## config.mk

```make
export PLATFORM = ihp-sg13g2
export DESIGN_NAME = stage_w
export DESIGN_NICKNAME = d
export VERILOG_FILES = /design/src/rtl/stage_w.sv
export SDC_FILE = /design/constraint.sdc
export NUM_CORES = 1
export LEC_CHECK = 0
export ABC_AREA = 1
export BUFFER_PORTS_ARGS = -buffer_cell sg13g2_buf_2
export CAP_MARGIN = 20
export CORE_MARGIN = 20
export CORE_UTILIZATION = 45
export CTS_BUF_LIST = sg13g2_buf_8 sg13g2_buf_16
export CTS_CLUSTER_SIZE = 8
export DETAILED_ROUTE_END_ITERATION = 10
export GPL_ROUTABILITY_DRIVEN = 0
export GPL_TIMING_DRIVEN = 1
export PLACE_DENSITY = 0.74
export SLEW_MARGIN = 20
export SYNTH_ARGS = -nofsm -noshare
export SYNTH_HDL_FRONTEND = slang
export SYNTH_SLANG_ARGS = --single-unit
```

## constraint.sdc

```tcl
create_clock -name clk_i -period 1.25 [get_ports clk_i]
set_clock_uncertainty 0.2 [all_clocks]
set_input_delay 0.1875 -clock clk_i [delete_from_list [all_inputs] [get_ports clk_i]]
set_output_delay 0.1875 -clock clk_i [all_outputs]
set_load 0.01 [all_outputs]
```

## src/rtl/stage_w.sv

```systemverilog
// stage_w: writeback stage of the CPU pipeline.
//
// Accepts one retiring instruction per cycle from the memory stage, aligns and
// sign/zero-extends load data from the 8-byte-aligned data-bus word, and issues
// a registered register-file write (rf_*), which also serves as the forwarding
// source for earlier stages. A misaligned load raises a load-address-misaligned
// trap (cause 4) and stalls W until trap_ack_i.
//
// Optional build macro: STAGE_W_INSTRET_EN adds instret_o, a 64-bit retire
// counter that counts every accepted instruction that does not trap.
//
// Ports:
//   clk_i, reset_i (async, active-low)
//   m_valid_i / w_ready_o         : handshake with M
//   m_rd_i, m_we_i, m_load_i      : destination, write enable, load flag
//   m_size_i, m_unsigned_i        : load size (0..3 = B/H/W/D), zero-extend
//   m_addr_lo_i                   : load address bits [2:0]
//   m_result_i, m_dat_i           : non-load result, raw bus read word
//   rf_we_o, rf_rd_o, rf_dat_o    : registered register-file write
//   trap_o, trap_cause_o          : pending misaligned-load trap
//   trap_ack_i                    : trap handler accepts the trap
//   instret_o (optional)          : retire counter
module stage_w #(
  parameter int unsigned XLEN = 64
) (
  input  logic            clk_i,
  input  logic            reset_i,
  input  logic            m_valid_i,
  output logic            w_ready_o,
  input  logic [4:0]      m_rd_i,
  input  logic            m_we_i,
  input  logic            m_load_i,
  input  logic [1:0]      m_size_i,
  input  logic            m_unsigned_i,
  input  logic [2:0]      m_addr_lo_i,
  input  logic [XLEN-1:0] m_result_i,
  input  logic [XLEN-1:0] m_dat_i,
  output logic            rf_we_o,
  output logic [4:0]      rf_rd_o,
  output logic [XLEN-1:0] rf_dat_o,
  output logic            trap_o,
  output logic [3:0]      trap_cause_o,
  input  logic            trap_ack_i
`ifdef STAGE_W_INSTRET_EN
  ,
  output logic [63:0]     instret_o
`endif
);

  typedef enum logic [0:0] {StRun, StTrap} state_e;

  state_e          r_state;
  state_e          w_state_next;
  logic            r_we;
  logic [4:0]      r_rd;
  logic [XLEN-1:0] r_dat;

  logic            w_accept;
  logic            w_misaligned;
  logic [XLEN-1:0] w_shift;
  logic [XLEN-1:0] w_load_dat;
  logic [XLEN-1:0] w_wr_dat;

  assign w_ready_o = (r_state == StRun);
  assign w_accept  = m_valid_i & w_ready_o;

  // Address must be a multiple of the access size; byte loads always align.
  always_comb begin
    w_misaligned = 1'b0;
    if (m_load_i) begin
      unique case (m_size_i)
        2'd0: w_misaligned = 1'b0;
        2'd1: w_misaligned = m_addr_lo_i[0];
        2'd2: w_misaligned = |m_addr_lo_i[1:0];
        2'd3: w_misaligned = |m_addr_lo_i;
        default: w_misaligned = 1'b0;
      endcase
    end
  end

  // Bring the addressed byte lane down to bit 0, then extend by size.
  assign w_shift = m_dat_i >> {m_addr_lo_i, 3'b000};

  always_comb begin
    w_load_dat = w_shift;
    unique case (m_size_i)
      2'd0: w_load_dat = m_unsigned_i ? {{(XLEN-8){1'b0}}, w_shift[7:0]}
                                      : {{(XLEN-8){w_shift[7]}}, w_shift[7:0]};
      2'd1: w_load_dat = m_unsigned_i ? {{(XLEN-16){1'b0}}, w_shift[15:0]}
                                      : {{(XLEN-16){w_shift[15]}}, w_shift[15:0]};
      2'd2: w_load_dat = m_unsigned_i ? {{(XLEN-32){1'b0}}, w_shift[31:0]}
                                      : {{(XLEN-32){w_shift[31]}}, w_shift[31:0]};
      2'd3: w_load_dat = w_shift;
      default: w_load_dat = w_shift;
    endcase
  end

  assign w_wr_dat = m_load_i ? w_load_dat : m_result_i;

  // Next-state logic; trap_ack_i only matters while a trap is pending.
  always_comb begin
    w_state_next = r_state;
    unique case (r_state)
      StRun:   if (w_accept && w_misaligned) w_state_next = StTrap;
      StTrap:  if (trap_ack_i) w_state_next = StRun;
      default: w_state_next = StRun;
    endcase
  end

  always_ff @(posedge clk_i or negedge reset_i) begin
    if (!reset_i) begin
      r_state <= StRun;
    end else begin
      r_state <= w_state_next;
    end
  end

  // rf_rd/rf_dat track every accept (even a trapping one); rf_we is a one-cycle pulse.
  always_ff @(posedge clk_i or negedge reset_i) begin
    if (!reset_i) begin
      r_we  <= 1'b0;
      r_rd  <= 5'd0;
      r_dat <= '0;
    end else begin
      r_we <= w_accept & m_we_i & (m_rd_i != 5'd0) & ~w_misaligned;
      if (w_accept) begin
        r_rd  <= m_rd_i;
        r_dat <= w_wr_dat;
      end
    end
  end

  assign rf_we_o      = r_we;
  assign rf_rd_o      = r_rd;
  assign rf_dat_o     = r_dat;
  assign trap_o       = (r_state == StTrap);
  assign trap_cause_o = (r_state == StTrap) ? 4'd4 : 4'd0;

`ifdef STAGE_W_INSTRET_EN
  logic [63:0] r_instret;

  always_ff @(posedge clk_i or negedge reset_i) begin
    if (!reset_i) begin
      r_instret <= 64'd0;
    end else if (w_accept && !w_misaligned) begin
      r_instret <= r_instret + 64'd1;
    end
  end

  assign instret_o = r_instret;
`endif

endmodule

```

==> results of run 1 <==
==> cells in the mapped netlist <==
cell / count / area (µm²)
sg13g2_a21o_1: 8 / 102
sg13g2_a21oi_1: 79 / 717
sg13g2_a221oi_1: 1 / 14.5
sg13g2_a22oi_1: 7 / 75.9
sg13g2_and2_1: 5 / 45.4
sg13g2_and3_1: 2 / 25.4
sg13g2_buf_1: 38 / 276
sg13g2_buf_16: 5 / 227
sg13g2_buf_2: 14 / 127
sg13g2_buf_4: 7 / 102
sg13g2_buf_8: 16 / 377
sg13g2_dfrbpq_1: 71 / 3480
sg13g2_inv_1: 71 / 386
sg13g2_inv_2: 1 / 7.26
sg13g2_inv_4: 1 / 10.9
sg13g2_inv_8: 1 / 18.1
sg13g2_mux2_1: 12 / 218
sg13g2_nand2_1: 251 / 1820
sg13g2_nand2_2: 6 / 65.3
sg13g2_nand2b_1: 52 / 472
sg13g2_nand3_1: 93 / 844
sg13g2_nand4_1: 32 / 348
sg13g2_nor2_1: 24 / 174
sg13g2_nor3_1: 10 / 90.7
sg13g2_nor3_2: 1 / 16.3
sg13g2_o21ai_1: 70 / 635
sg13g2_tielo: 1 / 7.26
==> flip-flops by register name, indices dropped and copies added (netlist names) <==
| register | flops |
|---|---|
| trap_o | 1 |
| rf_we_o | 1 |
| rf_rd_o | 5 |
| rf_dat_o | 64 |
==> layout make-up <==
class | count | area (µm²) | share of cell area
inverters | 74 | 426 | 0.0262
flip-flops and latches | 71 | 3480 | 0.214
clock inverters | 9 | 49.0 | 0.00301
multi-input cells | 653 | 5690 | 0.349
clock buffers | 17 | 749 | 0.0460
repair buffers | 536 | 5870 | 0.360
tie cells | 3 | 21.8 | 0.00134
==> kinds of logic (layout without fill, tap and decap cells) <==
group / count (synthesis) / after routing
mux: 12 / 12
flops: 71 / 71
other cells: 1 / 3
simple gates: 476 / 476
buf+inv: 154 / 636
compound gates: 165 / 165
==> where the power goes <==
group,switching (mW),total (mW),internal [mW]
combinational,1.07,2.14,1.07
sequential,0.148,3.72,3.57
clock,0.849,2.79,1.94
total,2.07,8.64,6.58
==> path summary, 6_finish.rpt <==
path | start | depth (start not counted) | slack, ns | endpoint
hold / removal | m_valid_i | 6 | 0.08 | rf_we_o
min in group asynchronous | reset_i | 2 | 0.34 | rf_dat_o[32]
setup / recovery | m_addr_lo_i[0] | 13 | -0.01 | rf_dat_o[32]
hold reg to reg | rf_dat_o[55] | 2 | 0.09 | rf_dat_o[55]
max in group asynchronous | reset_i | 3 | 0.19 | rf_we_o
setup reg to reg | trap_o | 8 | 0.07 | rf_dat_o[39]
==> worst min-delay path: stages <==
cell	delay (ns)
sg13g2_buf_2	0.06
sg13g2_nand2_2	0.06
sg13g2_inv_2	0.05
sg13g2_buf_1	0.09
sg13g2_nand2_1	0.04
sg13g2_a221oi_1	0.05
==> routing by layer <==
layer   up-vias  global-route usage
Metal1     3901                   -
Metal2     3578               0.341
Metal3      410               0.177
Metal4        8             0.00946
Metal5        -                   0
==> through the flow <==
stage                     total power [mW]  area [µm²]  utilization  setup TNS (ns)  instances
after floorplan                       4.65       10700            -           -1.11        881
after global placement                5.54       13800        0.596          -17.04       1253
after detailed placement              5.58       13800        0.596          -18.47       1253
after CTS                             8.51       15800        0.682               0       1351
after global routing                  8.98       16300        0.701         -0.0659       1363
final                                 8.64       16300        0.701        -0.00952       1363
==> what timing repair did <==
item | CTS | global route
setup buffers | 0 | 14
hold buffers | 72 | 0
pin swaps | 1 | 28
endpoints found under the setup margin | 20 | 47
endpoints found under the hold margin | 75 | 0
gates resized for setup | 4 | 52
==> run_summary.xml, run 1 <==
<?xml version="1.0" encoding="UTF-8"?>
<metrics>
  <group name="floorplan">
    <metric name="placement_rows" unit="">40</metric>
    <metric name="fp.dieW" unit="µm">194</metric>
    <metric name="initial_utilization" unit="">0.460</metric>
    <metric name="die_outline_area" unit="µm²">37700</metric>
    <metric name="taps" unit="">0</metric>
    <metric name="core" unit="µm²">23200</metric>
    <metric name="die-height" unit="µm">194</metric>
    <metric name="boundaryPins" unit="">221</metric>
  </group>
  <group name="worst_setup_path">
    <metric name="critical_path_peak_fanout" unit="">8</metric>
    <metric name="critPathTopFamily" unit="">simple AND/OR/NAND/NOR gates</metric>
    <metric name="critPathSlowestCell" unit="">sg13g2_nand4_1</metric>
    <metric name="cp_num_buf_inv" unit="">5</metric>
    <metric name="critPathLaunchType" unit="">input pin</metric>
    <metric name="critPathRequiredTime" unit="ns">1.23</metric>
    <metric name="worst_setup_path_end_kind" unit="">register</metric>
    <metric name="critical-path-top-cell-by-count" unit="">sg13g2_nand2_1</metric>
    <metric name="worst-endpoint-arrival" unit="ns">1.24</metric>
    <metric name="cells_traversed_along_the_worst_timing_path" unit="">buf_16, buf_16, buf_16, buf_1, buf_8, nand2_1, o21ai_1, nand2_1, and2_1, nand2b_1, nand4_1, nand2_1, nand2_1</metric>
    <metric name="slowest_delay" unit="ns">0.16</metric>
    <metric name="worst-setup-path-type" unit="">in2reg</metric>
  </group>
  <group name="grt">
    <metric name="globalRouteOverflowTotal" unit="">0</metric>
    <metric name="vias_in_the_first_global_route" unit="">7591</metric>
    <metric name="grt_max_degree" unit="">17</metric>
    <metric name="first_pass_grt_wire_length" unit="mm">52.8</metric>
    <metric name="number_of_antenna_violations_at_the_first_check_in_global_routing" unit="">0</metric>
    <metric name="grt_use_total" unit="">0.127</metric>
  </group>
  <group name="logic_synthesis">
    <metric name="synth_comb_area_leader" unit="">simple AND/OR/NAND/NOR gates</metric>
    <metric name="count_of_distinct_cell_types_in_the_synthesized_netlist" unit="">27</metric>
    <metric name="synth_compound_area_frac" unit="">0.145</metric>
    <metric name="ys_ff_latch" unit="">71</metric>
    <metric name="synth_xor_area_frac" unit="">0</metric>
    <metric name="synth_cells" unit="">879</metric>
    <metric name="ys_seq_area_frac" unit="">0.326</metric>
    <metric name="post_synth_mux_area_share" unit="">0.0204</metric>
    <metric name="post_synth_and_or_nand_nor_area_fraction" unit="">0.365</metric>
    <metric name="syn_area_per_cell" unit="µm²">12.2</metric>
    <metric name="synth_area" unit="µm²">10700</metric>
    <metric name="synthesis.yosys.warnings" unit="">1</metric>
  </group>
  <group name="timing">
    <metric name="grt_setup_unrepaired" unit="">yes</metric>
    <metric name="slew_viol_final" unit="">0</metric>
    <metric name="max_freq" unit="MHz">794</metric>
    <metric name="setup-violations-final" unit="">1</metric>
    <metric name="final-hold-violation-count" unit="">0</metric>
    <metric name="worst_pin_slew" unit="ns">0.274</metric>
    <metric name="final_cycle_share" unit="">1.01</metric>
    <metric name="worst_hold_slack" unit="ns">0.0789</metric>
    <metric name="max-slew-margin-rel" unit="">0.891</metric>
    <metric name="fanout_violations" unit="">1</metric>
    <metric name="finalWorstPathRequiredPeriod" unit="ns">1.26</metric>
    <metric name="worst_slack" unit="ns">-0.00952</metric>
  </group>
  <group name="outcome">
    <metric name="violated_checks" unit="">max-fanout violations, negative setup slack</metric>
    <metric name="status" unit="">finished, violations left</metric>
  </group>
  <group name="layout">
    <metric name="final_net_count" unit="">1501</metric>
    <metric name="areaGrowthSynthToFinish" unit="%">52.5</metric>
    <metric name="drive_gt1_frac" unit="">0.254</metric>
    <metric name="most-common-layout-cells" unit="">sg13g2_buf_2 (259), sg13g2_nand2_1 (247), sg13g2_buf_1 (154)</metric>
    <metric name="nFillCells" unit="">1118</metric>
    <metric name="most_common_library_cell_in_the_layout_ignoring_fill_and_taps" unit="">sg13g2_buf_2</metric>
    <metric name="antenna_cells" unit="">0</metric>
  </group>
  <group name="route">
    <metric name="drt_iter0_drc" unit="">663</metric>
    <metric name="highest_layer" unit="">Metal5</metric>
    <metric name="detail_route.wl_per_cell" unit="µm">26.7</metric>
    <metric name="drc_errors" unit="">0</metric>
    <metric name="num_vias" unit="">7897</metric>
    <metric name="dr.pass1.iters" unit="">5</metric>
    <metric name="route.metal4.wl" unit="mm">3.01</metric>
    <metric name="routed_wl" unit="mm">36.4</metric>
    <metric name="wl_metal2" unit="mm">19.2</metric>
    <metric name="post_drt_via_cell_ratio" unit="">5.79</metric>
    <metric name="metal3_length" unit="mm">14.2</metric>
    <metric name="route.antenna.remaining_nets" unit="">0</metric>
  </group>
  <group name="clocking">
    <metric name="clock-root-buffer" unit="">sg13g2_buf_8</metric>
    <metric name="worst_skew_pair.late_latency" unit="ns">0.30</metric>
    <metric name="cts_buffers" unit="">17</metric>
    <metric name="cts_sinks" unit="">71</metric>
    <metric name="cts_tree" unit="">done</metric>
    <metric name="clockBufferDepth" unit="">2</metric>
    <metric name="cts.reportedPaths.clkPinSlew" unit="ns">0.03</metric>
    <metric name="cts_htree_levels" unit="">4</metric>
  </group>
  <group name="pwr">
    <metric name="leakage_power" unit="nW">582</metric>
    <metric name="power-per-cell-area" unit="nW/µm²">531</metric>
    <metric name="irDropWorstVdd" unit="mV">8.81</metric>
  </group>
  <group name="placed_design">
    <metric name="pre_cts_slack" unit="ns">-0.380</metric>
    <metric name="place_hpwl" unit="mm">27.4</metric>
    <metric name="placement.io_buffers" unit="">217</metric>
  </group>
  <group name="flow_run">
    <metric name="drv.max_cap_violation_count" unit="">0</metric>
  </group>
  <group name="min_path">
    <metric name="hold_class" unit="">in2reg</metric>
  </group>
</metrics>
Power figures use the tool's default switching activity.
==> run 2: changes to the inputs <==
Settings changed: PLACE_DENSITY 0.74 to 0.8.
==> run 2 against run 1 <==
The flow still finishes with violations (max-fanout violations, negative setup slack). Routed wire length rose by 13%. Die area stayed put. Fmax decreased by 11%. Flip-flop and latch count is the same. Combinational power increased by 5%. First-iteration DRC count is 29% higher. Sequential share of layout area fell by 0.18 points. Largest cell class unchanged. Cell count increased by 1.1%.
==> run_summary.xml, run 2 (synthesis gave the netlist of run 1 again) <==
<?xml version="1.0" encoding="UTF-8"?>
<metrics>
  <group name="outcome">
    <metric name="status" unit="">finished, violations left</metric>
    <metric name="violated_checks" unit="">max-fanout violations, negative setup slack</metric>
  </group>
  <group name="route">
    <metric name="num_vias" unit="">8614</metric>
    <metric name="route.metal4.wl" unit="mm">6.52</metric>
    <metric name="drt_iter0_drc" unit="">852</metric>
    <metric name="detail_route.wl_per_cell" unit="µm">29.9</metric>
    <metric name="wl_metal2" unit="mm">19.1</metric>
    <metric name="route.antenna.remaining_nets" unit="">0</metric>
    <metric name="dr.pass1.iters" unit="">5</metric>
    <metric name="metal3_length" unit="mm">15.5</metric>
    <metric name="routed_wl" unit="mm">41.3</metric>
    <metric name="post_drt_via_cell_ratio" unit="">6.25</metric>
    <metric name="drc_errors" unit="">0</metric>
  </group>
  <group name="worst_setup_path">
    <metric name="critPathLaunchType" unit="">input pin</metric>
    <metric name="worst_setup_path_end_kind" unit="">register</metric>
    <metric name="critical_path_peak_fanout" unit="">8</metric>
    <metric name="critPathRequiredTime" unit="ns">1.21</metric>
    <metric name="worst-endpoint-arrival" unit="ns">1.37</metric>
    <metric name="worstRegToRegCells" unit="">7</metric>
    <metric name="worst-setup-path-type" unit="">in2reg</metric>
  </group>
  <group name="floorplan">
    <metric name="core" unit="µm²">23200</metric>
    <metric name="initial_utilization" unit="">0.460</metric>
    <metric name="boundaryPins" unit="">221</metric>
    <metric name="fp.dieW" unit="µm">194</metric>
    <metric name="placement_rows" unit="">40</metric>
    <metric name="die-height" unit="µm">194</metric>
    <metric name="taps" unit="">0</metric>
    <metric name="die_outline_area" unit="µm²">37700</metric>
  </group>
  <group name="timing">
    <metric name="setup-violations-final" unit="">55</metric>
    <metric name="worst_pin_slew" unit="ns">0.251</metric>
    <metric name="max-slew-margin-rel" unit="">0.900</metric>
    <metric name="final.setup.tns" unit="ns">-3.05</metric>
    <metric name="final_cycle_share" unit="">1.13</metric>
    <metric name="fanout_violations" unit="">1</metric>
    <metric name="max_freq" unit="MHz">708</metric>
    <metric name="finalWorstPathRequiredPeriod" unit="ns">1.41</metric>
    <metric name="final-hold-violation-count" unit="">0</metric>
    <metric name="worst_slack" unit="ns">-0.163</metric>
    <metric name="grt_setup_unrepaired" unit="">yes</metric>
    <metric name="slew_viol_final" unit="">0</metric>
  </group>
  <group name="layout">
    <metric name="most_common_library_cell_in_the_layout_ignoring_fill_and_taps" unit="">sg13g2_buf_2</metric>
    <metric name="largest_register_ffs" unit="">64</metric>
    <metric name="areaGrowthSynthToFinish" unit="%">53.7</metric>
    <metric name="most-common-layout-cells" unit="">sg13g2_buf_2 (263), sg13g2_nand2_1 (246), sg13g2_buf_1 (163)</metric>
    <metric name="count_of_non_filler_cells_in_the_finished_layout" unit="">1378</metric>
    <metric name="final_net_count" unit="">1516</metric>
    <metric name="drive_gt1_frac" unit="">0.255</metric>
    <metric name="antenna_cells" unit="">0</metric>
  </group>
  <group name="pwr">
    <metric name="comb_power_share" unit="">0.256</metric>
    <metric name="power-per-cell-area" unit="nW/µm²">533</metric>
    <metric name="clock_power_frac" unit="">0.318</metric>
    <metric name="leakage_power" unit="nW">589</metric>
    <metric name="sw_frac_of_total" unit="">0.247</metric>
    <metric name="total_switching_power" unit="mW">2.17</metric>
    <metric name="seqPwrFrac" unit="">0.425</metric>
    <metric name="p_int" unit="mW">6.59</metric>
    <metric name="totalPowerFinal" unit="mW">8.76</metric>
    <metric name="irDropWorstVdd" unit="mV">24.4</metric>
  </group>
  <group name="clocking">
    <metric name="cts_sinks" unit="">71</metric>
    <metric name="cts_tree" unit="">done</metric>
    <metric name="clock-root-buffer" unit="">sg13g2_buf_8</metric>
    <metric name="cts_htree_levels" unit="">4</metric>
    <metric name="cts.reportedPaths.clkPinSlew" unit="ns">0.03</metric>
    <metric name="cts_buffers" unit="">17</metric>
    <metric name="worst_skew_pair.late_latency" unit="ns">0.29</metric>
    <metric name="clockBufferDepth" unit="">2</metric>
  </group>
  <group name="grt">
    <metric name="number_of_antenna_violations_at_the_first_check_in_global_routing" unit="">0</metric>
    <metric name="vias_in_the_first_global_route" unit="">7630</metric>
    <metric name="globalRouteOverflowTotal" unit="">0</metric>
    <metric name="first_pass_grt_wire_length" unit="mm">53.8</metric>
    <metric name="grt_use_total" unit="">0.129</metric>
    <metric name="grt_max_degree" unit="">17</metric>
  </group>
  <group name="flow_run">
    <metric name="drv.max_cap_violation_count" unit="">0</metric>
  </group>
  <group name="placed_design">
    <metric name="placement.io_buffers" unit="">217</metric>
    <metric name="place.detailed.instances" unit="">1254</metric>
    <metric name="place_hpwl" unit="mm">27.7</metric>
    <metric name="pre_cts_slack" unit="ns">-0.373</metric>
  </group>
  <group name="min_path">
    <metric name="min_path_cells" unit="">4</metric>
    <metric name="hold_class" unit="">in2reg</metric>
  </group>
</metrics>
run 2: cell count changes in the layout (fill, tap and decap cells not counted):
cell                  delta
sg13g2_buf_8             +2
sg13g2_buf_4             +2
sg13g2_dlygate4sd3_1     -1
sg13g2_inv_1             +1
sg13g2_nand2_2           +1
sg13g2_buf_16            -1
sg13g2_nand2_1           -1
sg13g2_dfrbpq_1          +1
sg13g2_dfrbpq_2          -1
sg13g2_inv_2             -1
sg13g2_buf_1             +9
sg13g2_buf_2             +4
sg13g2_inv_16            +1
sg13g2_inv_8             -1
run 2: critical path, stage by stage:
cell and delay, ns:
sg13g2_buf_16 0.06, sg13g2_inv_16 0.03, sg13g2_buf_16 0.07, sg13g2_nand2_2 0.03, sg13g2_nand3_1 0.11, sg13g2_nand3_1 0.07
sg13g2_nand3_1 0.14, sg13g2_buf_1 0.12, sg13g2_buf_1 0.09, sg13g2_buf_1 0.07, sg13g2_buf_1 0.07, sg13g2_buf_1 0.06
sg13g2_buf_1 0.06, sg13g2_buf_2 0.08, sg13g2_inv_2 0.04, sg13g2_o21ai_1 0.07
run 2: layout make-up:
type | count | area (µm²)
tie | 3 | 21.8
inverter | 74 | 441
sequential | 71 | 3480
multi-input combinational | 653 | 5690
fill | 1067 | 6810
clock buffer | 17 | 749
timing repair buffer | 551 | 5980
clock inverter | 9 | 49.0
run 2: repair_timing:
item	CTS	global route
setup buffers	10	19
endpoints found under the setup margin	46	67
pin swaps	4	30
hold endpoints to repair	72	0
hold buffers	71	0
gates resized for setup	6	45
run 2: worst paths after layout:
check	end	startpoint	slack [ns]
hold / removal	rf_dat_o[26]	m_result_i[26]	0.06
setup / recovery	rf_dat_o[7]	m_addr_lo_i[0]	-0.16
hold reg to reg	rf_dat_o[44]	rf_dat_o[44]	0.09
min in group asynchronous	rf_dat_o[44]	reset_i	0.30
setup reg to reg	rf_dat_o[13]	trap_o	0.04
max in group asynchronous	rf_dat_o[23]	reset_i	0.14
run 2: power groups by stage:
stage / clock (mW) / combinational, mW / sequential (mW)
after floorplan: 0 / 0.870 / 3.78
final: 2.79 / 2.24 / 3.72
after global routing: 2.89 / 2.41 / 3.75
after global placement: 0 / 1.82 / 3.71
after CTS: 2.79 / 2.02 / 3.71
after detailed placement: 0 / 1.85 / 3.73
run 2: through the flow:
| stage | hold WS, ns | instance area [µm²] | utilization |
|---|---|---|---|
| floorplan | 0.0613 | 10700 | - |
| global placement | 0.0773 | 13800 | 0.596 |
| detailed placement | 0.0800 | 13800 | 0.596 |
| CTS | 0.00593 | 15900 | 0.685 |
| global route | 0.0601 | 16400 | 0.707 |
| finish | 0.0552 | 16400 | 0.707 |
run 2: routing by layer:
metal | GRT usage | up-vias | share of wire
Metal5 | 0 | - | 0.0039
Metal4 | 0.0176 | 37 | 0.16
Metal3 | 0.181 | 768 | 0.38
Metal2 | 0.337 | 3878 | 0.46
Metal1 | - | 3931 | -
